===== src/rtl/serial_word_rx.sv =====
// serial_word_rx: sync-word hunting serial deserializer feeding a one-entry valid/ready word register.
// Optional per-word even parity bit is enabled by defining SERDES_RX_PARITY_EN.
module serial_word_rx #(
    parameter int WIDTH = 8,
    parameter logic [WIDTH-1:0] SYNC_WORD = 8'hA5,
    parameter int FRAME_WORDS = 4
) (
    input  logic             clk,
    input  logic             reset,
    input  logic             d,
    input  logic             d_valid,
    input  logic             resync,
    output logic [WIDTH-1:0] out_data,
    output logic             out_valid,
    input  logic             out_ready,
    output logic             out_perr,
    output logic             sync_lock,
    output logic             overrun
);

`ifdef SERDES_RX_PARITY_EN
    localparam int WORD_BITS = WIDTH + 1;
`else
    localparam int WORD_BITS = WIDTH;
`endif
    localparam int BW = $clog2(WORD_BITS + 1);
    localparam int WW = $clog2(FRAME_WORDS + 1);

    typedef enum logic {HUNT, LOCKED} state_t;

    state_t           state, state_nxt;
    logic [WIDTH-1:0] sr, sr_nxt;
    logic [BW-1:0]    bit_cnt, bit_cnt_nxt;
    logic [WW-1:0]    word_cnt, word_cnt_nxt;
    logic [WIDTH-1:0] shifted;
    logic [WIDTH-1:0] word;
    logic             word_done;
`ifdef SERDES_RX_PARITY_EN
    logic             word_perr;

    function automatic logic parity_err(input logic [WIDTH-1:0] data, input logic par);
        return ^{data, par};
    endfunction
`endif

    assign shifted = {d, sr[WIDTH-1:1]};

    always_ff @(posedge clk or negedge reset) begin
        if (!reset) begin
            state    <= HUNT;
            sr       <= '0;
            bit_cnt  <= '0;
            word_cnt <= '0;
        end else begin
            state    <= state_nxt;
            sr       <= sr_nxt;
            bit_cnt  <= bit_cnt_nxt;
            word_cnt <= word_cnt_nxt;
        end
    end

    always_comb begin
        state_nxt    = state;
        sr_nxt       = sr;
        bit_cnt_nxt  = bit_cnt;
        word_cnt_nxt = word_cnt;
        word_done    = 1'b0;
        word         = shifted;
`ifdef SERDES_RX_PARITY_EN
        word_perr    = 1'b0;
`endif
        if (resync) begin
            // resync discards the bit on this edge and beats a completing word
            state_nxt    = HUNT;
            sr_nxt       = '0;
            bit_cnt_nxt  = '0;
            word_cnt_nxt = '0;
        end else if (d_valid) begin
            case (state)
                HUNT: begin
                    sr_nxt = shifted;
                    if (shifted == SYNC_WORD) begin
                        state_nxt    = LOCKED;
                        sr_nxt       = '0;
                        bit_cnt_nxt  = '0;
                        word_cnt_nxt = '0;
                    end
                end
                default: begin
`ifdef SERDES_RX_PARITY_EN
                    // parity bit closes the word; the data bits are already in sr
                    if (bit_cnt == BW'(WIDTH)) begin
                        word_done = 1'b1;
                        word      = sr;
                        word_perr = parity_err(sr, d);
                    end else begin
                        sr_nxt = shifted;
                    end
`else
                    sr_nxt = shifted;
                    if (bit_cnt == BW'(WIDTH - 1))
                        word_done = 1'b1;
`endif
                    if (word_done) begin
                        bit_cnt_nxt = '0;
                        if (word_cnt == WW'(FRAME_WORDS - 1)) begin
                            state_nxt    = HUNT;
                            word_cnt_nxt = '0;
                        end else begin
                            word_cnt_nxt = word_cnt + WW'(1);
                        end
                    end else begin
                        bit_cnt_nxt = bit_cnt + BW'(1);
                    end
                end
            endcase
        end
    end

    always_comb begin
        sync_lock = (state == LOCKED);
    end

    // one-entry output register: a word arriving while the entry is stuck is dropped
    always_ff @(posedge clk or negedge reset) begin
        if (!reset) begin
            out_data  <= '0;
            out_valid <= 1'b0;
            overrun   <= 1'b0;
`ifdef SERDES_RX_PARITY_EN
            out_perr  <= 1'b0;
`endif
        end else begin
            overrun <= 1'b0;
            if (word_done) begin
                if (!out_valid || out_ready) begin
                    out_data  <= word;
                    out_valid <= 1'b1;
`ifdef SERDES_RX_PARITY_EN
                    out_perr  <= word_perr;
`endif
                end else begin
                    overrun <= 1'b1;
                end
            end else if (out_valid && out_ready) begin
                out_valid <= 1'b0;
            end
        end
    end

`ifndef SERDES_RX_PARITY_EN
    assign out_perr = 1'b0;
`endif

endmodule


===== config.mk =====
export PLATFORM = ihp-sg13g2
export DESIGN_NAME = serial_word_rx
export DESIGN_NICKNAME = d
export VERILOG_FILES = /design/src/rtl/serial_word_rx.sv
export SDC_FILE = /design/constraint.sdc
export NUM_CORES = 1
export LEC_CHECK = 0
export BUFFER_PORTS_ARGS = -buffer_cell sg13g2_buf_2
export CAP_MARGIN = 25
export CORE_MARGIN = 20
export CORE_UTILIZATION = 53
export CTS_CLUSTER_SIZE = 4
export DETAILED_ROUTE_END_ITERATION = 10
export PLACE_DENSITY_LB_ADDON = 0.3
export SETUP_SLACK_MARGIN = 0.2
export SYNTH_ARGS = -nofsm -noshare
export SYNTH_HDL_FRONTEND = slang
export SYNTH_SLANG_ARGS = --single-unit

===== constraint.sdc =====
create_clock -name clk -period 2.58 [get_ports clk]
set_clock_uncertainty 0.05 [all_clocks]
set_input_delay 0.516 -clock clk [delete_from_list [all_inputs] [get_ports clk]]
set_output_delay 0.516 -clock clk [all_outputs]
set_load 0.02 [all_outputs]

## After elaboration in Yosys (flattened, before gate mapping)

Index checks and enable logic that the tools add are counted.

- Register bits after elaboration: 26
- Bits in latches: 0
- RAM bits: 0
- Memory bits (read-only): 0
- Output and inout port bits: 12
- Memories: 0

- Add/sub/neg operators: 2
- Multiply operators: 0
- Divide/modulo/power cells: 0
- $lt $le $gt $ge: 0
- Equal/unequal tests: 5
- Shifts and indexed selects: 0
- Multiplexer cells: 33
- Bitwise operators: 0
- Reductions and logical operators: 10

Operator list:

| kind | number |
|---|---|
| $mux W8 | 4 |
| $mux W4 | 5 |
| $mux W1 | 18 |
| $mux W3 | 6 |
| $eq A8 B8 Y1 const B | 1 |
| $reduce_and A2 Y1 | 3 |
| $add A4 B1 Y4 const B | 1 |
| $eq A4 B3 Y1 const B | 1 |
| $reduce_bool A2 Y1 | 2 |
| $add A3 B1 Y3 const B | 1 |
| $eq A3 B2 Y1 const B | 1 |
| $ne A3 B2 Y1 const B | 1 |
| $reduce_and A3 Y1 | 1 |
| $reduce_bool A3 Y1 | 1 |
| $ne A2 B1 Y1 const B | 1 |
| $logic_and A1 B1 Y1 | 1 |
| $logic_not A1 Y1 | 1 |
| $logic_or A1 B1 Y1 | 1 |

## Depth between registers and ports, before layout

Gate-level depths: netlist (run 1).

- Depth in word-level cells: 10
- Gate-level depth with buffers: 6
- Gate-level depth less buffers: 4

## Worst setup path before layout (run 1)

Ideal clock, no wire load.

- Path type: input -> register
- From: in resync
- To: reg out_data[0]
- Setup time: 0.122 ns
- Data arrival time: 1.136 ns
- Data required time: 2.408 ns
- Setup slack: 1.272 ns
- Stages on the path: 5
- Buffers on the path: 2
- Cell sequence: buf_2 nor4_2 and2_1 buf_8 mux2_1

- Cells in the longest elaborated chain, start to end: 2

RTL lines:

| item | RTL line | text |
|---|---|---|
| start: declaration | 12 | `input logic resync,` |
| $mux W1 | 72 | `if (resync) begin` |
| $reduce_and A2 Y1 (no source line) | - |  |
| end signal: assignment | 137 | `out_data <= word;` |
| end: declaration | 13 | `output logic [WIDTH-1:0] out_data,` |

No other way between the ends.
A chain may end at the register's enable or synchronous reset.

## Worst setup path after layout (run 1)

- From: in d_valid
- To: reg out_data[2]

- Cells in the longest elaborated chain, start to end: 3

RTL lines:

| item | RTL line | text |
|---|---|---|
| start: declaration | 11 | `input logic d_valid,` |
| $mux W1 | 78 | `end else if (d_valid) begin` |
| $mux W1 | 72 |  |
| $reduce_and A2 Y1 (no source line) | - |  |

No other way between the ends.

==> results of run 1 <==
## synthesized netlist by cell type (all sizes together)
cell type / instances / area share, %
a21oi: 12 / 4.9
a221oi: 3 / 2.0
a22oi: 2 / 0.99
and2: 6 / 2.5
buf: 8 / 5.3
dfrbpq: 25 / 56
inv: 6 / 1.5
mux2: 8 / 6.6
nand2: 17 / 5.9
nand2b: 5 / 2.1
nand3: 3 / 1.2
nand4: 1 / 0.49
nor2: 2 / 0.66
nor2b: 3 / 1.2
nor3: 6 / 2.5
nor4: 5 / 3.0
o21ai: 6 / 2.5
or2: 2 / 0.82
tielo: 1 / 0.33
## cells by family after synthesis
kind of cell    count (synthesis)  share of synthesized area [%]
simple gates                   50                           20.3
flops                          25                           55.6
compound gates                 23                           10.4
buf+inv                        14                           6.75
mux                             8                           6.59
other cells                     1                          0.330
## worst max path at each step
stage,to,slack (ns),depth (start not counted)
after detailed placement,out_data[2],1.04,5
final,out_data[2],1.27,5
after global routing,out_data[4],1.22,5
after CTS,out_data[2],1.27,5
after floorplan,out_data[0],1.27,5
after global placement,out_data[4],1.05,5
## final cells by class
cell class / count / area, sq um / share of cell area [%]
sequential: 25 / 1220 / 51.9
clock inverter: 3 / 16.3 / 0.692
clock buffer: 5 / 45.4 / 1.92
timing repair buffer: 25 / 210 / 8.92
inverter: 6 / 32.7 / 1.38
tie: 1 / 7.26 / 0.308
multi-input combinational: 81 / 822 / 34.8
## metal layers
| layer | vias to the layer above | routed length [um] | GRT usage, % |
|---|---|---|---|
| Metal2 | 407 | 1950 | 13.7 |
| Metal3 | 24 | 1460 | 7.07 |
| Metal5 | - | 0 | 0 |
| Metal1 | 482 | - | - |
| Metal4 | 0 | 84 | 0 |
## power breakdown
group	total, W	internal [W]	switching, W
logic	0.0000188	0.00000566	0.0000131
registers	0.000520	0.000520	0.000000972
clock network	0.000125	0.0000425	0.0000827
total	0.000665	0.000568	0.0000968
## registers in the layout (all words and copies together), names as in the netlist
register and flops:
out_data 8, sr 7, bit_cnt 4, word_cnt 3, out_valid 1, overrun 1
sync_lock 1
## worst min-delay path: cells and delay by family, from the launching register on
family | cells | cell delay, ns
simple gates | 1 | 0.04
buf+inv | 1 | 0.03
flops | 1 | 0.20
## through the flow
step	worst slack [ns]	total power, W	cell area [sq um]	util [%]
2_1_floorplan	1.27	0.000541	2200	-
3_3_place_gp	1.05	0.000550	2300	59.5
3_5_place_dp	1.04	0.000551	2300	59.5
4_1_cts	1.27	0.000667	2360	61.1
5_1_grt	1.22	0.000682	2360	61.1
6_report	1.27	0.000665	2360	61.1
==> impl_metrics.toml, run 1 <==
[timing]
min_period_over_period_pct = 50.8
max_freq_mhz = 763
rsz0062_at_grt = "no"
finalCriticalPeriod_ns = 1.31
drv_fanout = 0
max_slew.worst_pin.slew_ns = 0.269
hold_slack_ns = 0.243
setup_violations = 0
finalSetupTns_ns = 0
hold_viol_final = 0
slew_headroom_pct = 89.3
drv_slew = 0

[yosys]
synthesis.nets = 127
ys_warn_count = 1
synth_cell_types = 24
synthCells = 121
syn_avg_cell_area_sq_um = 18.2
ys_seq_area_share_pct = 55.6
synth_seq_cells = 25
synth_area_sq_mm = 0.00220

[clock_tree]
clk_pin_slew_ns = 0.08
cts_buffer_depth = 2
clk_latency_ns = 0.21
cts_tree = "done"
tritoncts_num_sinks = 25
clock-root-buffer = "buf_2"
cts_hold_buf = 0
htreeDepth = 2
post-cts-setup-buffers = 0
ctsResizeCount = 0
cts_buffers = 5

[critical_path]
cp-start-kind = "input port"
critPathMaxStageDelay_ns = 0.27
worst-path-max-fanout = 8
crit_chain = "buf_2 -> nand2_2 -> nor4_2 -> and2_1 -> mux2_1"
r2r_cells = 4
crit_slowest_cell = "and2_1"
critPathKind = "input port to flip-flop"
r2r_slack_ns = 1.36
critPathBufInv = 1
worstPathArrival_ns = 1.36
critPathRequiredTime_ns = 2.63
reg2reg_to = "out_data[2]"
end_kind = "flip-flop"
r2r-start = "bit_cnt[1]"
crit_start = "d_valid"
cpLargestDelayFamily = "simple AND/OR/NAND/NOR gates"

[detailed_routing]
drtPass1Iterations = 4
vias = 913
vias_per_cell = 6.25
drc = 0
ant_nets = 0
wirelength_um = 3500
post_drt_wl_per_cell_um = 24.0
drt_iter0_drc = 85

[layout]
layout_common_cells = "25 x dfrbpq_1, 21 x buf_2, 15 x nand2_1"
instances_no_fill = 146
layout_commonest_cell = "dfrbpq_1"
fin_nets = 151
nFillCells = 218
syn_to_final_growth_pct = 7.08
n_antenna_cell = 0
drive_above_1_share_pct = 16.4

[power]
ir_worst_vdd_v = 0.00196
power.density_mw_per_mm2 = 282
p_leak_nw = 99.5

[status]
outcome = "finished clean"

[flow_run]
cap_violations = 0

[hold_path]
whs_path_depth = 2
hold_start = "bit_cnt[3]"
holdPathEnd = "bit_cnt[3]"
hp-class = "flip-flop to flip-flop"

[grt]
antenna_found_initial = 0
gr-total-overflow = 0
grt_pass1_vias = 956
grt_max_degree = 9
grt_pass1_wl_um = 5820
gr-usage-all-layers_pct = 4.97

[placement]
dp.cells = 138
place.gp.congestion = 0.485
io_buffers = 16
place_hpwl_um = 2710

[die]
rows = 16
start_util_pct = 57.0
nWellTaps = 0
fp.dieH_um = 104
dieArea_sq_mm = 0.0109
ioPinCount = 18
die_w_um = 104
fp.coreArea_sq_mm = 0.00386
Note: power is estimated with default switching activity, not from simulation.
==> run 2, diff against run 1 <==
--- a/config.mk
+++ b/config.mk
@@ -8,7 +8,7 @@
 export BUFFER_PORTS_ARGS = -buffer_cell sg13g2_buf_2
 export CAP_MARGIN = 25
 export CORE_MARGIN = 20
-export CORE_UTILIZATION = 53
+export CORE_UTILIZATION = 50
 export CTS_CLUSTER_SIZE = 4
 export DETAILED_ROUTE_END_ITERATION = 10
 export PLACE_DENSITY_LB_ADDON = 0.3
==> constraint.sdc (replaced) <==
create_clock -name clk -period 1.1 [get_ports clk]
set_clock_uncertainty 0.05 [all_clocks]
set_input_delay 0.22 -clock clk [delete_from_list [all_inputs] [get_ports clk]]
set_output_delay 0.22 -clock clk [all_outputs]
set_load 0.02 [all_outputs]
==> impl_metrics.toml, run 2 (synthesis gave the netlist of run 1 again) <==
[critical_path]
worstPathArrival_ns = 1.04
critPathKind = "flip-flop to flip-flop"
reg2reg_to = "out_data[2]"
end_kind = "flip-flop"
cp-start-kind = "flip-flop"
r2r-start = "bit_cnt[1]"
worst-path-max-fanout = 8
critPathRequiredTime_ns = 1.14
r2r_cells = 5
r2r_slack_ns = 0.10

[clock_tree]
clock-root-buffer = "buf_2"
cts_tree = "done"
clk_pin_slew_ns = 0.08
cts_hold_buf = 0
htreeDepth = 2
cts_buffer_depth = 2
cts_buffers = 5
clk_latency_ns = 0.21
tritoncts_num_sinks = 25

[hold_path]
holdPathEnd = "out_data[7]"
hold_start = "d"
whs_path_depth = 2
hp-class = "input port to flip-flop"

[detailed_routing]
vias = 1063
ant_nets = 0
post_drt_wl_per_cell_um = 23.8
drc = 0
drtPass1Iterations = 5
wirelength_um = 4050
vias_per_cell = 6.25
wirelength_metal2_um = 2250
wl_metal3_um = 1610
dr_wl_metal4_um = 165
drt_iter0_drc = 95

[die]
fp.dieH_um = 106
rows = 16
start_util_pct = 55.4
fp.coreArea_sq_mm = 0.00398
ioPinCount = 18
die_w_um = 106
nWellTaps = 0
dieArea_sq_mm = 0.0113

[layout]
nFillCells = 183
syn_to_final_growth_pct = 23.2
largest_reg_flops = 8
final-seq-area_sq_mm = 0.00124
final_util_pct = 68.2
fin_area_sq_mm = 0.00271
instances_no_fill = 170
n_antenna_cell = 0
top_register = "out_data"
layout_common_cells = "24 x buf_2, 23 x buf_1, 18 x dfrbpq_1"
top_regs = "out_data (8), sr (7), bit_cnt (4)"
drive_above_1_share_pct = 28.8
fin_nets = 175
multi_input_area_sq_um = 880
layout_commonest_cell = "buf_2"

[flow_run]
cap_violations = 0

[grt]
grt_max_degree = 9
grt_pass1_vias = 1024
gr-usage-all-layers_pct = 5.13
grt_pass1_wl_um = 6260
antenna_found_initial = 0
gr-total-overflow = 0

[timing]
drv_fanout = 0
max_slew.worst_pin.slew_ns = 0.211
max_freq_mhz = 1000
drv_slew = 0
finalCriticalPeriod_ns = 0.998
finalSetupTns_ns = 0
slew_headroom_pct = 91.6
hold_viol_final = 0
min_period_over_period_pct = 90.7
setup_violations = 0
rsz0062_at_grt = "yes"

[power]
switching_share_pct = 14.3
combPwrFrac_pct = 3.2
p_leak_nw = 96.2
p_int_w = 0.00133
p_seq_share_pct = 78.4
p_switching_w = 0.000223
pwr-share-clk_pct = 18.4
ir_worst_vdd_v = 0.00180
power.density_mw_per_mm2 = 574

[placement]
placed_cell_area_sq_mm = 0.00238
place.gp.congestion = 0.473
place_hpwl_um = 3000
io_buffers = 16
dp.cells = 147

[status]
outcome = "finished clean"
run 2: power groups by stage:
stage	sequential (W)	combinational [W]	clock, W
2_1_floorplan	0.00125	0.0000198	0
3_3_place_gp	0.00125	0.0000459	0
3_5_place_dp	0.00125	0.0000470	0
4_1_cts	0.00122	0.0000481	0.000296
5_1_grt	0.00122	0.0000539	0.000335
6_report	0.00122	0.0000493	0.000287
run 2: final cells by class:
type	instances	area share, %
clock buffers	5	1.67
clock inverters	3	0.602
inverters	6	1.20
multi-input cells	81	32.4
flip-flops and latches	25	45.6
tie cells	1	0.267
repair buffers	49	18.2
run 2: per-stage QoR:
stage               total power (W)  hold slack, ns  worst slack (ns)
detailed placement          0.00129           0.230           -0.0133
global route                0.00161           0.145            0.0424
CTS                         0.00157           0.160            0.0671
global placement            0.00129           0.220            0.0416
finish                      0.00156           0.177             0.102
floorplan                   0.00127           0.206            0.0587
run 2: how the worst max path moves through the flow:
stage / slack (ns) / cells past startpoint / start / endpoint
3_3_place_gp: 0.04 / 6 / d_valid / out_data[2]
4_1_cts: 0.07 / 5 / bit_cnt[3] / out_data[4]
5_1_grt: 0.04 / 6 / sr[2] / sr[7]
2_1_floorplan: 0.06 / 6 / sync_lock / out_data[0]
3_5_place_dp: -0.01 / 6 / d / word_cnt[1]
6_report: 0.10 / 5 / bit_cnt[1] / out_data[2]
run 2: per-layer routing:
layer	vias to the layer above	track usage, %	share of wire (%)
Metal1	532	-	-
Metal2	478	13.7	56
Metal3	45	7.64	40
Metal4	8	0	4.1
Metal5	-	0	0.57
run 2: worst max-delay path: stages (launching register included):
cell and delay (ns):
dfrbpq_2 0.21, nand2_2 0.07, nor4_2 0.15, and2_1 0.13
buf_8 0.09, mux2_1 0.17
run 2: repair_timing:
item,4_1_cts,5_1_grt
setup buffers,5,10
resized for setup,11,16
endpoints found under the setup margin,21,21
pin swaps,3,10
hold endpoints to repair,0,0
==> run 3, diff against run 2 <==
--- a/config.mk
+++ b/config.mk
@@ -8,7 +8,7 @@
 export BUFFER_PORTS_ARGS = -buffer_cell sg13g2_buf_2
 export CAP_MARGIN = 25
 export CORE_MARGIN = 20
-export CORE_UTILIZATION = 50
+export CORE_UTILIZATION = 53
 export CTS_CLUSTER_SIZE = 4
 export DETAILED_ROUTE_END_ITERATION = 10
 export PLACE_DENSITY_LB_ADDON = 0.3
==> constraint.sdc (replaced) <==
create_clock -name clk -period 1.2 [get_ports clk]
set_clock_uncertainty 0.05 [all_clocks]
set_input_delay 0.24 -clock clk [delete_from_list [all_inputs] [get_ports clk]]
set_output_delay 0.24 -clock clk [all_outputs]
set_load 0.02 [all_outputs]
==> impl_metrics.toml, run 3 (synthesis gave the netlist of run 1 again) <==
[status]
outcome = "finished clean"

[timing]
finalSetupTns_ns = 0
max_slew.worst_pin.slew_ns = 0.238
drv_slew = 0
min_period_over_period_pct = 83.1
rsz0062_at_grt = "yes"
slew_headroom_pct = 90.5
max_freq_mhz = 1000
setup_violations = 0
final.setup.worst_slack_ns = 0.203
drv_fanout = 0
hold_viol_final = 0
finalCriticalPeriod_ns = 0.997

[layout]
drive_above_1_share_pct = 26.9
n_antenna_cell = 0
layout_commonest_cell = "buf_2"
top_register = "out_data"
syn_to_final_growth_pct = 15.3
fin_nets = 165
layout_common_cells = "22 x buf_2, 18 x buf_1, 15 x nand2_1, 15 x dfrbpq_1, 12 x a21oi_1"
final_util_pct = 65.8
largest_reg_flops = 8
top_regs = "out_data (8), sr (7), bit_cnt (4)"

[critical_path]
critPathKind = "flip-flop to flip-flop"
end_kind = "flip-flop"
r2r-start = "bit_cnt[0]"
cp-start-kind = "flip-flop"
reg2reg_to = "out_data[5]"
r2r_slack_ns = 0.20
crit_slowest_cell = "dfrbpq_2"
critPathRequiredTime_ns = 1.24
critPathMaxStageDelay_ns = 0.21
crit_chain = "nand2_2 -> nor4_2 -> and2_2 -> mux2_1"
worstPathArrival_ns = 1.04
worst-path-max-fanout = 8
r2r_cells = 4

[grt]
gr-total-overflow = 0
antenna_found_initial = 0
grt_max_degree = 9
gr-usage-all-layers_pct = 5.01
grt_pass1_vias = 961
grt_pass1_wl_um = 5870

[hold_path]
hold_start = "resync"
holdPathEnd = "overrun"
hp-class = "input port to flip-flop"
whs_path_depth = 2

[detailed_routing]
wirelength_um = 3640
vias_per_cell = 6.10
drtPass1Iterations = 4
drc = 0
drt_iter0_drc = 92
vias = 976
post_drt_wl_per_cell_um = 22.8
ant_nets = 0

[placement]
io_buffers = 16
place_ws_ns = 0.0625
place.gp.congestion = 0.484
place_hpwl_um = 2630

[die]
die_w_um = 104
dieArea_sq_mm = 0.0109
start_util_pct = 57.0
fp.dieH_um = 104
fp.coreArea_sq_mm = 0.00386
nWellTaps = 0
ioPinCount = 18
rows = 16

[flow_run]
cap_violations = 0

[clock_tree]
cts_hold_buf = 0
clk_latency_ns = 0.20
htreeDepth = 2
cts_buffer_depth = 2
cts_tree = "done"
cts_buffers = 5
tritoncts_num_sinks = 25
clk_pin_slew_ns = 0.07
clock-root-buffer = "buf_2"

[power]
p_total_w = 0.00143
ir_worst_vdd_v = 0.00450
p_leak_nw = 94.8
power.density_mw_per_mm2 = 562
[run 3: changes by cell type in the layout (fill, tap and decap cells not counted), sizes merged]
| cell | previous run | this run |
|---|---|---|
| buf | 54 | 44 |
[run 3: metal layers]
layer	routed length [um]	global-route usage, %	share of wire, %	vias up
Metal1	-	-	-	509
Metal2	1950	13.4	54	441
Metal3	1540	7.47	42	26
Metal4	143	0	3.9	0
Metal5	0	0	0	-
[run 3: how the worst max path moves through the flow]
stage	startpoint	endpoint	slack (ns)	cells past startpoint
4_1_cts	bit_cnt[3]	out_data[5]	0.20	4
2_1_floorplan	sync_lock	out_data[0]	0.16	6
5_1_grt	bit_cnt[0]	out_data[5]	0.14	4
3_5_place_dp	d	word_cnt[1]	0.06	7
6_report	bit_cnt[0]	out_data[5]	0.20	4
3_3_place_gp	bit_cnt[1]	out_data[3]	0.08	4
[run 3: stage by stage]
step | cell area (sq um) | cells | hold WS (ns)
final | 2540 | 160 | 0.147
after global routing | 2540 | 160 | 0.120
after CTS | 2450 | 156 | 0.131
after detailed placement | 2330 | 142 | 0.234
after global placement | 2330 | 142 | 0.214
after floorplan | 2200 | 121 | 0.206
[run 3: final cells by class]
type	count	area, sq um
tie cells	1	7.26
repair buffers	39	352
clock buffers	5	45.4
flip-flops and latches	25	1240
fillers	195	1320
multi-input cells	81	844
inverters	6	32.7
clock inverters	3	16.3
[run 3: report_power, final]
part / total [W] / switching, W / internal [W]
Combinational: 0.0000421 / 0.0000292 / 0.0000129
Sequential: 0.00112 / 0.00000183 / 0.00112
Clock: 0.000263 / 0.000172 / 0.0000913
[run 3: worst max-delay path, delay by kind of cell (launching register included)]
kind | cells | cell delay, ns
flops | 1 | 0.21
simple gates | 3 | 0.42
mux | 1 | 0.19
[run 3: repair_timing]
action,in CTS,in global routing
pin swaps,2,5
resized for setup,8,11
setup endpoints to repair,17,19
setup buffers,6,4
